===== src/rtl/mem_access_unit.sv =====
// Load/store engine between the MEM stage and a word-wide data memory: one request at a time,
// 1-3 cycles to response; read-modify-write for sub-word stores; a held response stalls all new requests.
module mem_access_unit #(
  parameter int ADDR_W = 32,
  parameter int DATA_W = 32
) (
  input  logic              clk,
  input  logic              reset,
  input  logic              req_valid,
  output logic              req_ready,
  input  logic              req_write,
  input  logic [1:0]        req_size,
  input  logic              req_unsigned,
  input  logic [ADDR_W-1:0] req_addr,
  input  logic [DATA_W-1:0] req_wdata,
  output logic              resp_valid,
  input  logic              resp_ready,
  output logic [DATA_W-1:0] resp_rdata,
  output logic              resp_err,
  output logic              mem_write_enabled,
  output logic [ADDR_W-1:0] mem_addr,
  output logic [DATA_W-1:0] mem_w_data,
  input  logic [DATA_W-1:0] mem_r_data,
  input  logic              mem_err
);

  typedef enum logic [1:0] {IDLE, READ, WRITE, RESP} state_t;

  state_t              state_q, state_d;
  logic                write_q, write_d;
  logic [1:0]          size_q, size_d;
  logic                unsigned_q, unsigned_d;
  logic [ADDR_W-1:0]   addr_q, addr_d;
  logic [DATA_W-1:0]   wdata_q, wdata_d;
  logic [DATA_W-1:0]   buf_q, buf_d;
  logic [DATA_W-1:0]   rdata_q, rdata_d;
  logic                err_q, err_d;

  logic                req_fault;
  logic [4:0]          shamt;
  logic [DATA_W-1:0]   rd_shift, load_ext, lane_mask, lane_data, merged;
  logic [ADDR_W-1:0]   word_addr;

  assign req_fault = (req_size == 2'b11) ||
                     (req_size == 2'b01 && req_addr[0]) ||
                     (req_size == 2'b10 && req_addr[1:0] != 2'b00);

  assign shamt     = {addr_q[1:0], 3'b000};
  assign word_addr = {addr_q[ADDR_W-1:2], 2'b00};
  assign rd_shift  = mem_r_data >> shamt;

  always_comb begin
    load_ext  = mem_r_data;
    lane_mask = '0;
    lane_data = '0;
    case (size_q)
      2'b00: begin
        load_ext  = unsigned_q ? {24'b0, rd_shift[7:0]} : {{24{rd_shift[7]}}, rd_shift[7:0]};
        lane_mask = 32'h0000_00FF << shamt;
        lane_data = {24'b0, wdata_q[7:0]} << shamt;
      end
      2'b01: begin
        load_ext  = unsigned_q ? {16'b0, rd_shift[15:0]} : {{16{rd_shift[15]}}, rd_shift[15:0]};
        lane_mask = 32'h0000_FFFF << shamt;
        lane_data = {16'b0, wdata_q[15:0]} << shamt;
      end
      default: ;
    endcase
    // Word stores skip READ, so the buffer is meaningless for them.
    merged = (size_q == 2'b10) ? wdata_q : ((buf_q & ~lane_mask) | lane_data);
  end

  always_comb begin
    state_d           = state_q;
    write_d           = write_q;
    size_d            = size_q;
    unsigned_d        = unsigned_q;
    addr_d            = addr_q;
    wdata_d           = wdata_q;
    buf_d             = buf_q;
    rdata_d           = rdata_q;
    err_d             = err_q;
    req_ready         = 1'b0;
    resp_valid        = 1'b0;
    resp_rdata        = '0;
    resp_err          = 1'b0;
    mem_write_enabled = 1'b0;
    mem_addr          = '0;
    mem_w_data        = '0;
    case (state_q)
      IDLE: begin
        req_ready = 1'b1;
        if (req_valid) begin
          write_d    = req_write;
          size_d     = req_size;
          unsigned_d = req_unsigned;
          addr_d     = req_addr;
          wdata_d    = req_wdata;
          err_d      = req_fault;
          rdata_d    = '0;
          if (req_fault)                            state_d = RESP;
          else if (req_write && req_size == 2'b10)  state_d = WRITE;
          else                                      state_d = READ;
        end
      end
      READ: begin
        mem_addr = word_addr;
        buf_d    = mem_r_data;
        err_d    = err_q | mem_err;
        if (write_q) begin
          state_d = WRITE;
        end else begin
          rdata_d = (err_q | mem_err) ? '0 : load_ext;
          state_d = RESP;
        end
      end
      WRITE: begin
        mem_write_enabled = 1'b1;
        mem_addr          = word_addr;
        mem_w_data        = merged;
        err_d             = err_q | mem_err;
        state_d           = RESP;
      end
      RESP: begin
        resp_valid = 1'b1;
        resp_rdata = rdata_q;
        resp_err   = err_q;
        if (resp_ready) state_d = IDLE;
      end
      default: state_d = IDLE;
    endcase
  end

  always_ff @(posedge clk or negedge reset) begin
    if (!reset) begin
      state_q    <= IDLE;
      write_q    <= 1'b0;
      size_q     <= 2'b00;
      unsigned_q <= 1'b0;
      addr_q     <= '0;
      wdata_q    <= '0;
      buf_q      <= '0;
      rdata_q    <= '0;
      err_q      <= 1'b0;
    end else begin
      state_q    <= state_d;
      write_q    <= write_d;
      size_q     <= size_d;
      unsigned_q <= unsigned_d;
      addr_q     <= addr_d;
      wdata_q    <= wdata_d;
      buf_q      <= buf_d;
      rdata_q    <= rdata_d;
      err_q      <= err_d;
    end
  end

endmodule


===== config.mk =====
export PLATFORM = ihp-sg13g2
export DESIGN_NAME = mem_access_unit
export DESIGN_NICKNAME = d
export VERILOG_FILES = /design/src/rtl/mem_access_unit.sv
export SDC_FILE = /design/constraint.sdc
export NUM_CORES = 1
export LEC_CHECK = 0
export ABC_CLOCK_PERIOD_IN_PS = 3400
export BUFFER_PORTS_ARGS = -buffer_cell sg13g2_buf_1
export CAP_MARGIN = 40
export CORE_UTILIZATION = 52
export CTS_CLUSTER_SIZE = 8
export DETAILED_ROUTE_END_ITERATION = 6
export HOLD_SLACK_MARGIN = 0.08
export PLACE_DENSITY = 0.79
export SYNTH_ARGS = -nofsm -noshare
export SYNTH_HDL_FRONTEND = slang
export SYNTH_SLANG_ARGS = --single-unit

===== constraint.sdc =====
create_clock -name clk -period 3.4 [get_ports clk]
set_clock_uncertainty 0.05 [all_clocks]
set_input_delay 0.68 -clock clk [delete_from_list [all_inputs] [get_ports clk]]
set_output_delay 0.68 -clock clk [all_outputs]
set_load 0.005 [all_outputs]

==> results of run 1 <==
through the flow:
stage	cell area (um2)	total power (W)	util [%]
floorplan	13400	0.00495	-
global placement	14900	0.00559	58.6
detailed placement	14900	0.00563	58.6
CTS	16500	0.00763	64.6
global route	16500	0.00798	64.6
finish	16500	0.00762	64.6
power by group:
part | switching [W] | internal [W]
clock network | 0.000577 | 0.00140
logic | 0.00111 | 0.00115
registers | 0.000317 | 0.00306
synth_stat cells, drive strengths merged (2+ instances only):
library cell	n
nand3	40
nand4	2
nand2	42
buf	72
a221oi	8
mux2	118
a22oi	29
nand2b	22
nand3b	40
nor2	6
or2	10
or4	2
nor2b	4
inv	15
nor3	2
and2	79
dfrbpq	135
o21ai	46
a21oi	36
a21o	25
worst min-delay path, cell delays in order, from the launching register on:
cell	delay, ps
sg13g2_dfrbpq_1	180
sg13g2_a21oi_1	50
sg13g2_nor2_1	40
routing by layer:
layer,wire [um],up-vias
Metal5,21,-
Metal4,1060,3
Metal2,15400,2874
Metal1,-,3252
Metal3,14500,168
cell families (layout without fill, tap and decap cells):
logic type	after synthesis	after routing	share of synthesized area, %
muxes	118	118	15.9
AOI/OAI and AO/OA	144	144	11.1
and+or+nand+nor	252	252	17.9
other	1	2	0.0540
DFF	135	135	49.2
buffers and inverters	87	369	5.83
path summary, 6_finish.rpt:
check / to / from / slack [ps]
min in group asynchronous: wdata_q[22]$_DFFE_PN0P_ / reset / 600
hold / removal: err_q$_DFFE_PN0P_ / err_q$_DFFE_PN0P_ / 260
hold reg to reg: err_q$_DFFE_PN0P_ / err_q$_DFFE_PN0P_ / 260
setup / recovery: mem_w_data[10] / size_q[0]$_DFFE_PN0P_ / 860
max in group asynchronous: rdata_q[17]$_DFFE_PN0P_ / reset / 1820
setup reg to reg: rdata_q[11]$_DFFE_PN0P_ / addr_q[1]$_DFFE_PN0P_ / 1620
final cells by class:
type / instances / area, um2
repair buffers: 298 / 2170
flip-flops and latches: 135 / 6610
tie cells: 2 / 14.5
multi-input cells: 514 / 6030
inverters: 15 / 83.5
clock buffers: 49 / 1500
fillers: 1269 / 9000
clock inverters: 7 / 38.1
state kept, by name (all words and copies together) (netlist names):
register,flops
addr_q,32
buf_q,32
rdata_q,32
wdata_q,32
size_q,2
state_q,2
err_q,1
unsigned_q,1
write_q,1
==> metrics.log, run 1 <==
[metrics] max-capacitance violation count: 0
[metrics] post-detailed-route count of antenna-violating nets: 0
[metrics] die span in x: 196 um
[metrics] Metal2 layer usage reported by global route: 26.1%
[metrics] synth top area cells: sg13g2_dfrbpq_1 (49%), sg13g2_mux2_1 (16%), sg13g2_and2_1 (5.3%)
[metrics] Most used DFF post-synth: sg13g2_dfrbpq_1
[metrics] final worst path period share: 74.8%
[metrics] syn_area_per_cell: 18.2 um2
[metrics] Slowest-stage cell, CP: sg13g2_dfrbpq_1
[metrics] Detail Placement HPWL: 24900 um
[metrics] number of antenna cells inserted: 0
[metrics] Leakage Power: 678 nW
[metrics] Max VDD drop: 4.78 mV
[metrics] total core area: 25500 um2
[metrics] clock tree root driver cell: sg13g2_buf_8
[metrics] number of buffer and inverter instances along the worst setup path: 5
[metrics] Startpoint Class: flop
[metrics] Vert. Die Dim: 196 um
[metrics] final RePlAce weighted congestion: 0.593
[metrics] Pre-antenna DRT Iters: 4
[metrics] cell type with the highest occurrence count on the critical path: sg13g2_buf_1
[metrics] clk slew on worst S/H paths: 30 ps
[metrics] Placed Cells incl. Taps: 964
[metrics] H-tree lvl count: 5
[metrics] time the final worst path needs with I/O delays and setup: 2540 ps
[metrics] pre-CTS worst setup slack: 1270 ps
[metrics] Tightest Pin Transition: 529 ps
[metrics] yosys warns: 1
[metrics] largest stage delay on the critical path: 250 ps
[metrics] count of state elements after synthesis: 135
[metrics] most common cell after layout, fill and taps aside: sg13g2_buf_1
[metrics] vias per cell: 6.17
[metrics] CTS Sinks: 135
[metrics] fraction of post-synthesis cell area in the top cell type by area: 49.2%
[metrics] FF-to-FF path depth: 8
[metrics] total negative slack: 0 ps
[metrics] leftover overflow at the end of global routing: 0
[metrics] sequence of cells on the critical path: or2_1 -> buf_1 -> buf_1 -> buf_1 -> buf_1 -> nand3b_1 -> nand3_1 -> a21oi_1 -> buf_1
[metrics] result of the run: finished, violations left
[metrics] layout-stage area growth over the synthesis result: 22.5%
[metrics] Hold-fix buffers, CTS: 0
[metrics] pins over their fanout limit: 1
[metrics] WL final: 30900 um
[metrics] initial antenna violation count: 0
[metrics] final net count: 1120
[metrics] clock buffers created by TritonCTS: 49
[metrics] quantity of gates resized following cts: 0
[metrics] violated checks: fanout limit
[metrics] Cell Count, Final, Fillers Out: 1020
[metrics] kind of critical path: reg -> out
[metrics] number of global-route vias before repair: 6584
[metrics] I/O pin total: 205
[metrics] full die area: 38300 um2
[metrics] maximum operating frequency: 0.393 GHz
[metrics] count of port buffers added during placement: 202
[metrics] 1st-iter DRT viols: 397
[metrics] maximum buffer depth of the clock tree: 3
[metrics] Final setup viols: 0
[metrics] site row count: 42
[metrics] Metal4 Resource Use GR: 0.278%
[metrics] global router's overall resource usage: 10.8%
[metrics] Initial Utilization: 52.8%
[metrics] inserted tap cell count: 0
[metrics] proportion of layout cells with a drive suffix above 1: 5.69%
[metrics] Pins Over Slew Limit: 0
[metrics] worst slew slack as a fraction of its limit: 78.9%
[metrics] critical path arrival: 1810 ps
[metrics] Metal3 Usage GRT: 17.6%
[metrics] cell type group with the largest total delay on the critical path: buffers and inverters
[metrics] number of cells on the critical path: 9
[metrics] busiest layer in global routing: Metal2
[metrics] leading cell types in the layout, fill and taps excluded: sg13g2_buf_1 (295), sg13g2_dfrbpq_1 (135), sg13g2_mux2_1 (118), sg13g2_and2_1 (79), sg13g2_o21ai_1 (46)
[metrics] highest net fanout along the worst path: 8
[metrics] slack of the critical path: 856 ps
[metrics] pwr dens: 463 nW/um2
[metrics] Distinct cells, synth: 32
[metrics] wire per inst: 30.3 um
[metrics] latest clock arrival within the worst-skew pair: 370 ps
[metrics] Mapped Area: 13400 um2
[metrics] number of standard cells after synthesis: 737
[metrics] first-pass GRT wire length: 46800 um
[metrics] worst hold margin: 256 ps
[metrics] via count: 6297
[metrics] final number of hold-violating endpoints: 0
[metrics] required arrival time at the worst endpoint: 2670 ps
[metrics] cell type with the largest total area after synthesis: sg13g2_dfrbpq_1
[metrics] unrepaired setup endpoints after global routing: no
[metrics] clock tree from TritonCTS: done
[metrics] Residual DRC: 0
[metrics] pin count of the biggest net entering global routing: 17
[metrics] Hold/Removal Path Class: reg -> reg
[metrics] post-CTS setup-driven buffer insertion count: 0
[metrics] critical path capture point type: output port
[metrics] sequential share of the synthesized area: 49.2%
[metrics] number of cells traversed by the worst hold path: 2
Power figures use the tool's default switching activity.
==> run 2, diff against run 1 <==
==> config.mk (replaced) <==
export PLATFORM = ihp-sg13g2
export DESIGN_NAME = mem_access_unit
export DESIGN_NICKNAME = d
export VERILOG_FILES = /design/src/rtl/mem_access_unit.sv
export SDC_FILE = /design/constraint.sdc
export NUM_CORES = 1
export LEC_CHECK = 0
export ABC_CLOCK_PERIOD_IN_PS = 2300
export BUFFER_PORTS_ARGS = -buffer_cell sg13g2_buf_1
export CAP_MARGIN = 40
export CORE_UTILIZATION = 49
export CTS_CLUSTER_SIZE = 8
export DETAILED_ROUTE_END_ITERATION = 6
export HOLD_SLACK_MARGIN = 0.08
export PLACE_DENSITY = 0.78
export SYNTH_ARGS = -nofsm -noshare
export SYNTH_HDL_FRONTEND = slang
export SYNTH_SLANG_ARGS = --single-unit
==> constraint.sdc (replaced) <==
create_clock -name clk -period 2.3 [get_ports clk]
set_clock_uncertainty 0.05 [all_clocks]
set_input_delay 0.46 -clock clk [delete_from_list [all_inputs] [get_ports clk]]
set_output_delay 0.46 -clock clk [all_outputs]
set_load 0.005 [all_outputs]
==> run 2 against run 1 <==
The run still ends with fanout limit unresolved. Sequential power up 49%. Final area up 0.66%. Global-route usage shrank 0.32 points. Clock-buffer cell count unchanged. Non-clock buffer count is 10 higher. Total power rose by 48%. Wire length grew 1.4%. Register-to-register slack worse by 880 ps. Combinational power rose by 49%. Utilization is 2.9 points lower. Die area increased by 5.0%. Clock power up 48%.
==> metrics.log, run 2 (synthesis gave the netlist of run 1 again) <==
[metrics] result of the run: finished, violations left
[metrics] violated checks: fanout limit
[metrics] clk slew on worst S/H paths: 30 ps
[metrics] leading cell types in the layout, fill and taps excluded: sg13g2_buf_1 (301), sg13g2_dfrbpq_1 (135), sg13g2_mux2_1 (118), sg13g2_and2_1 (79), sg13g2_o21ai_1 (46)
[metrics] Psw: 0.00299 W
[metrics] final number of hold-violating endpoints: 0
[metrics] Util after Layout: 61.7%
[metrics] first-pass GRT wire length: 47300 um
[metrics] pre-CTS worst setup slack: 444 ps
[metrics] number of global-route vias before repair: 6706
[metrics] initial antenna violation count: 0
[metrics] pwr dens: 682 nW/um2
[metrics] CTS Sinks: 135
[metrics] most common cell after layout, fill and taps aside: sg13g2_buf_1
[metrics] quantity of gates resized following cts: 0
[metrics] Tightest Pin Transition: 385 ps
[metrics] Hold/Removal Path Class: in -> reg
[metrics] total negative slack: 0 ps
[metrics] Startpoint Class: flop
[metrics] maximum operating frequency: 0.462 GHz
[metrics] latest clock arrival within the worst-skew pair: 360 ps
[metrics] hold path endpoint: state_q[0]$_DFFE_PN0P_
[metrics] number of inserted filler cells in the final layout: 1362
[metrics] max-capacitance violation count: 0
[metrics] count of port buffers added during placement: 202
[metrics] Hold-fix buffers, CTS: 0
[metrics] proportion of layout cells with a drive suffix above 1: 6.31%
[metrics] slack of the critical path: 133 ps
[metrics] Gate power share: 29.7%
[metrics] post-CTS setup-driven buffer insertion count: 0
[metrics] vias per cell: 6.18
[metrics] leftover overflow at the end of global routing: 0
[metrics] cell area after placement: 15000 um2
[metrics] Vert. Die Dim: 201 um
[metrics] Finished Cell Area: 16600 um2
[metrics] final RePlAce weighted congestion: 0.587
[metrics] Metal3 wire len: 14800 um
[metrics] Residual DRC: 0
[metrics] post-detailed-route count of antenna-violating nets: 0
[metrics] layout-stage area growth over the synthesis result: 23.3%
[metrics] Metal4 wire len: 1010 um
[metrics] Detail Placement HPWL: 25300 um
[metrics] clock network power share: 25.9%
[metrics] Initial Utilization: 50.1%
[metrics] Placed Cells incl. Taps: 974
[metrics] critical path arrival: 1660 ps
[metrics] RR Endpoint: buf_q[3]$_DFFE_PN0P_
[metrics] clock buffers created by TritonCTS: 49
[metrics] via count: 6368
[metrics] Cell Count, Final, Fillers Out: 1030
[metrics] slack of the worst reg-to-reg path: 740 ps
[metrics] worst slew slack as a fraction of its limit: 84.7%
[metrics] H-tree lvl count: 5
[metrics] required arrival time at the worst endpoint: 1790 ps
[metrics] Leakage Power: 760 nW
[metrics] final net count: 1130
[metrics] unrepaired setup endpoints after global routing: no
[metrics] time the final worst path needs with I/O delays and setup: 2170 ps
[metrics] Metal2 wire length: 15600 um
[metrics] Max VDD drop: 5.67 mV
[metrics] site row count: 43
[metrics] inserted tap cell count: 0
[metrics] RR Startpoint: state_q[0]$_DFFE_PN0P_
[metrics] maximum buffer depth of the clock tree: 3
[metrics] Pins Over Slew Limit: 0
[metrics] 1st-iter DRT viols: 383
[metrics] number of antenna cells inserted: 0
[metrics] Final setup viols: 0
[metrics] global router's overall resource usage: 10.4%
[metrics] number of cells traversed by the worst hold path: 2
[metrics] pins over their fanout limit: 1
[metrics] Pint: 0.00831 W
[metrics] pin count of the biggest net entering global routing: 17
[metrics] kind of critical path: reg -> out
[metrics] FF-to-FF path depth: 6
[metrics] I/O pin total: 205
[metrics] critical hold path startpoint: resp_ready
[metrics] Pre-antenna DRT Iters: 5
[metrics] final worst path period share: 94.2%
[metrics] total core area: 26800 um2
[metrics] clock tree root driver cell: sg13g2_buf_8
[metrics] switch share: 26.4%
[metrics] full die area: 40200 um2
[metrics] sequential group share of total power: 44.4%
[metrics] wire per inst: 30.5 um
[metrics] highest net fanout along the worst path: 8
[metrics] clock tree from TritonCTS: done
[metrics] WL final: 31400 um
[metrics] die span in x: 201 um
[metrics] critical path capture point type: output port
==> run 2: per-stage QoR <==
step	power, W	hold slack (ps)
2_1_floorplan	0.00732	224
3_3_place_gp	0.00829	249
3_5_place_dp	0.00836	247
4_1_cts	0.0113	190
5_1_grt	0.0118	196
6_report	0.0113	205
==> run 2: worst max path at each step <==
stage                     startpoint  cells past startpoint             end  slack (ps)
3_5_place_dp   size_q[1]$_DFFE_PN0P_                      6   mem_w_data[6]         440
6_report       addr_q[0]$_DFFE_PN0P_                      8   mem_w_data[8]         130
3_3_place_gp   size_q[1]$_DFFE_PN0P_                      6   mem_w_data[6]         500
4_1_cts        size_q[1]$_DFFE_PN0P_                      6   mem_w_data[6]          60
5_1_grt        addr_q[0]$_DFFE_PN0P_                      8   mem_w_data[8]          10
2_1_floorplan  addr_q[0]$_DFFE_PN0P_                      7  mem_w_data[12]         900
==> run 2: critical path, stage by stage (launching register included) <==
cell and delay (ps):
sg13g2_dfrbpq_1 210, sg13g2_buf_1 150, sg13g2_or2_1 170, sg13g2_buf_2 140, sg13g2_buf_1 140, sg13g2_a21o_1 140, sg13g2_nand3_1 90, sg13g2_a21oi_1 140
sg13g2_buf_1 110
==> run 2: area by class of cell <==
class	count	area, um2	area share, %
clock buffers	49	1500	9.08
clock inverters	7	38.1	0.230
inverters	15	83.5	0.504
multi-input cells	514	6050	36.5
flip-flops and latches	135	6610	39.9
tie cells	2	14.5	0.0876
repair buffers	308	2260	13.7
==> run 2: power by group through the flow <==
stage	clock (W)	combinational (W)	sequential, W
floorplan	0	0.00254	0.00479
global placement	0	0.00326	0.00503
detailed placement	0	0.00332	0.00504
CTS	0.00293	0.00334	0.00502
global route	0.00305	0.00368	0.00511
finish	0.00293	0.00336	0.00502
==> run 2: layer usage <==
metal | share of wire (%) | global-route usage [%] | vias to the layer above
Metal1 | - | - | 3272
Metal2 | 50 | 24.9 | 2918
Metal3 | 47 | 17.5 | 176
Metal4 | 3.2 | 0.0666 | 2
Metal5 | 0.0064 | 0 | -
==> run 3, diff against run 2 <==
--- a/config.mk
+++ b/config.mk
@@ -7,12 +7,14 @@
 export LEC_CHECK = 0
 export ABC_CLOCK_PERIOD_IN_PS = 2300
 export BUFFER_PORTS_ARGS = -buffer_cell sg13g2_buf_1
-export CAP_MARGIN = 40
-export CORE_UTILIZATION = 49
+export CAP_MARGIN = 20
+export CELL_PAD_IN_SITES_DETAIL_PLACEMENT = 1
+export CELL_PAD_IN_SITES_GLOBAL_PLACEMENT = 1
+export CORE_UTILIZATION = 39
 export CTS_CLUSTER_SIZE = 8
 export DETAILED_ROUTE_END_ITERATION = 6
 export HOLD_SLACK_MARGIN = 0.08
-export PLACE_DENSITY = 0.78
+export PLACE_DENSITY_LB_ADDON = 0.1
 export SYNTH_ARGS = -nofsm -noshare
 export SYNTH_HDL_FRONTEND = slang
 export SYNTH_SLANG_ARGS = --single-unit
==> run 3 against run 2 <==
The run still ends with fanout limit unresolved. Clock-buffer cell count is the same. Clock power is essentially flat. Non-clock buffer count shrank 2. Die area grew 21%. First-iteration DRC count shrank 16%. Combinational power grew 4%. Via count grew 1.0%. Largest cell class unchanged.
==> metrics.log, run 3 (synthesis gave the netlist of run 1 again) <==
[metrics] worst slew slack as a fraction of its limit: 82.3%
[metrics] Initial Utilization: 40.0%
[metrics] Final setup viols: 0
[metrics] Leakage Power: 1090 nW
[metrics] H-tree lvl count: 5
[metrics] number of antenna cells inserted: 0
[metrics] Startpoint Class: flop
[metrics] clk slew on worst S/H paths: 30 ps
[metrics] final net count: 1128
[metrics] number of global-route vias before repair: 6996
[metrics] Pre-antenna DRT Iters: 4
[metrics] max-capacitance violation count: 0
[metrics] number of inserted filler cells in the final layout: 2236
[metrics] maximum operating frequency: 0.465 GHz
[metrics] inserted tap cell count: 0
[metrics] maximum buffer depth of the clock tree: 3
[metrics] initial antenna violation count: 0
[metrics] overall power after layout: 0.0114 W
[metrics] final number of hold-violating endpoints: 0
[metrics] first-pass GRT wire length: 52800 um
[metrics] pin count of the biggest net entering global routing: 17
[metrics] Vert. Die Dim: 221 um
[metrics] count of port buffers added during placement: 202
[metrics] pins over their fanout limit: 1
[metrics] 1st-iter DRT viols: 322
[metrics] total core area: 33600 um2
[metrics] required arrival time at the worst endpoint: 1790 ps
[metrics] final worst path period share: 93.4%
[metrics] global router's overall resource usage: 9.69%
[metrics] Pins Over Slew Limit: 0
[metrics] unrepaired setup endpoints after global routing: no
[metrics] vias per cell: 6.26
[metrics] latest clock arrival within the worst-skew pair: 370 ps
[metrics] most common cell after layout, fill and taps aside: sg13g2_buf_1
[metrics] clock tree from TritonCTS: done
[metrics] die span in x: 221 um
[metrics] highest net fanout along the worst path: 8
[metrics] via count: 6432
[metrics] time the final worst path needs with I/O delays and setup: 2150 ps
[metrics] post-detailed-route count of antenna-violating nets: 0
[metrics] final RePlAce weighted congestion: 0.575
[metrics] Residual DRC: 0
[metrics] total negative slack: 0 ps
[metrics] clock buffers created by TritonCTS: 49
[metrics] WL final: 35700 um
[metrics] layout-stage area growth over the synthesis result: 23.3%
[metrics] kind of critical path: reg -> out
[metrics] leftover overflow at the end of global routing: 0
[metrics] result of the run: finished, violations left
[metrics] I/O pin total: 205
[metrics] pwr dens: 689 nW/um2
[metrics] Tightest Pin Transition: 444 ps
[metrics] Hold/Removal Path Class: in -> reg
[metrics] slack of the critical path: 151 ps
[metrics] critical path capture point type: output port
[metrics] full die area: 48700 um2
[metrics] leading cell types in the layout, fill and taps excluded: sg13g2_buf_1 (293), sg13g2_dfrbpq_1 (135), sg13g2_mux2_1 (118), sg13g2_and2_1 (79), sg13g2_o21ai_1 (46)
[metrics] critical path arrival: 1640 ps
[metrics] Multi-input gate area: 6040 um2
[metrics] proportion of layout cells with a drive suffix above 1: 6.81%
[metrics] area used by sequential logic in the layout: 6610 um2
[metrics] violated checks: fanout limit
[metrics] clock tree root driver cell: sg13g2_buf_8
[metrics] pre-CTS worst setup slack: 486 ps
[metrics] Hold-fix buffers, CTS: 0
[metrics] Max VDD drop: 13.0 mV
[metrics] CTS Sinks: 135
[metrics] wire per inst: 34.7 um
[metrics] site row count: 48
[metrics] Detail Placement HPWL: 29100 um
## run 3: final cells by class
class,instances,share of cell area (%)
sequential,135,39.9
inverter,15,0.504
multi-input combinational,514,36.5
clock buffer,49,9.08
tie,2,0.0876
timing repair buffer,306,13.7
clock inverter,7,0.230
## run 3: worst max-delay path: stages (launching register included)
cell and delay (ps):
sg13g2_dfrbpq_1 230, sg13g2_buf_2 140, sg13g2_buf_1 160, sg13g2_buf_2 150, sg13g2_mux2_1 130, sg13g2_nand3b_1 80, sg13g2_nand3_1 130, sg13g2_a21oi_1 110
sg13g2_buf_1 120
## run 3: what timing repair did
action,4_1_cts,5_1_grt
setup endpoints to repair,0,13
resized for setup,0,4
setup buffers,0,0
## run 3: metrics by stage
stage               cell area (um2)  hold WS (ps)  util [%]  std cells
floorplan                     13400           224         -        738
global placement              15000           253      44.7        972
detailed placement            15000           249      44.7        972
CTS                           16600           185      49.2       1028
global route                  16600           187      49.3       1028
finish                        16600           201      49.3       1028
## run 3: worst paths after layout
check                                            from                      end  slack (ps)  cells after the start
max in group asynchronous                       reset  rdata_q[29]$_DFFE_PN0P_        1250                      4
worst max register to register  size_q[1]$_DFFE_PN0P_  rdata_q[18]$_DFFE_PN0P_         580                      8
min in group asynchronous                       reset  wdata_q[23]$_DFFE_PN0P_         370                      1
worst min-delay path                       resp_ready   state_q[0]$_DFFE_PN0P_         200                      2
worst max-delay path            addr_q[0]$_DFFE_PN0P_           mem_w_data[30]         150                      8
worst min register to register      err_q$_DFFE_PN0P_        err_q$_DFFE_PN0P_         260                      2
## run 3: power breakdown
| group | total, W | internal, W | switching, W |
|---|---|---|---|
| clock | 0.00293 | 0.00207 | 0.000862 |
| sequential | 0.00501 | 0.00453 | 0.000478 |
| combinational | 0.00348 | 0.00172 | 0.00176 |
## run 3: layer usage
layer	wire [um]	vias up	global-route usage, %	share of wire (%)
Metal1	-	3262	-	-
Metal2	18600	3078	23.8	52
Metal3	16400	92	15.7	46
Metal4	659	0	0.135	1.8
Metal5	0	-	0	0
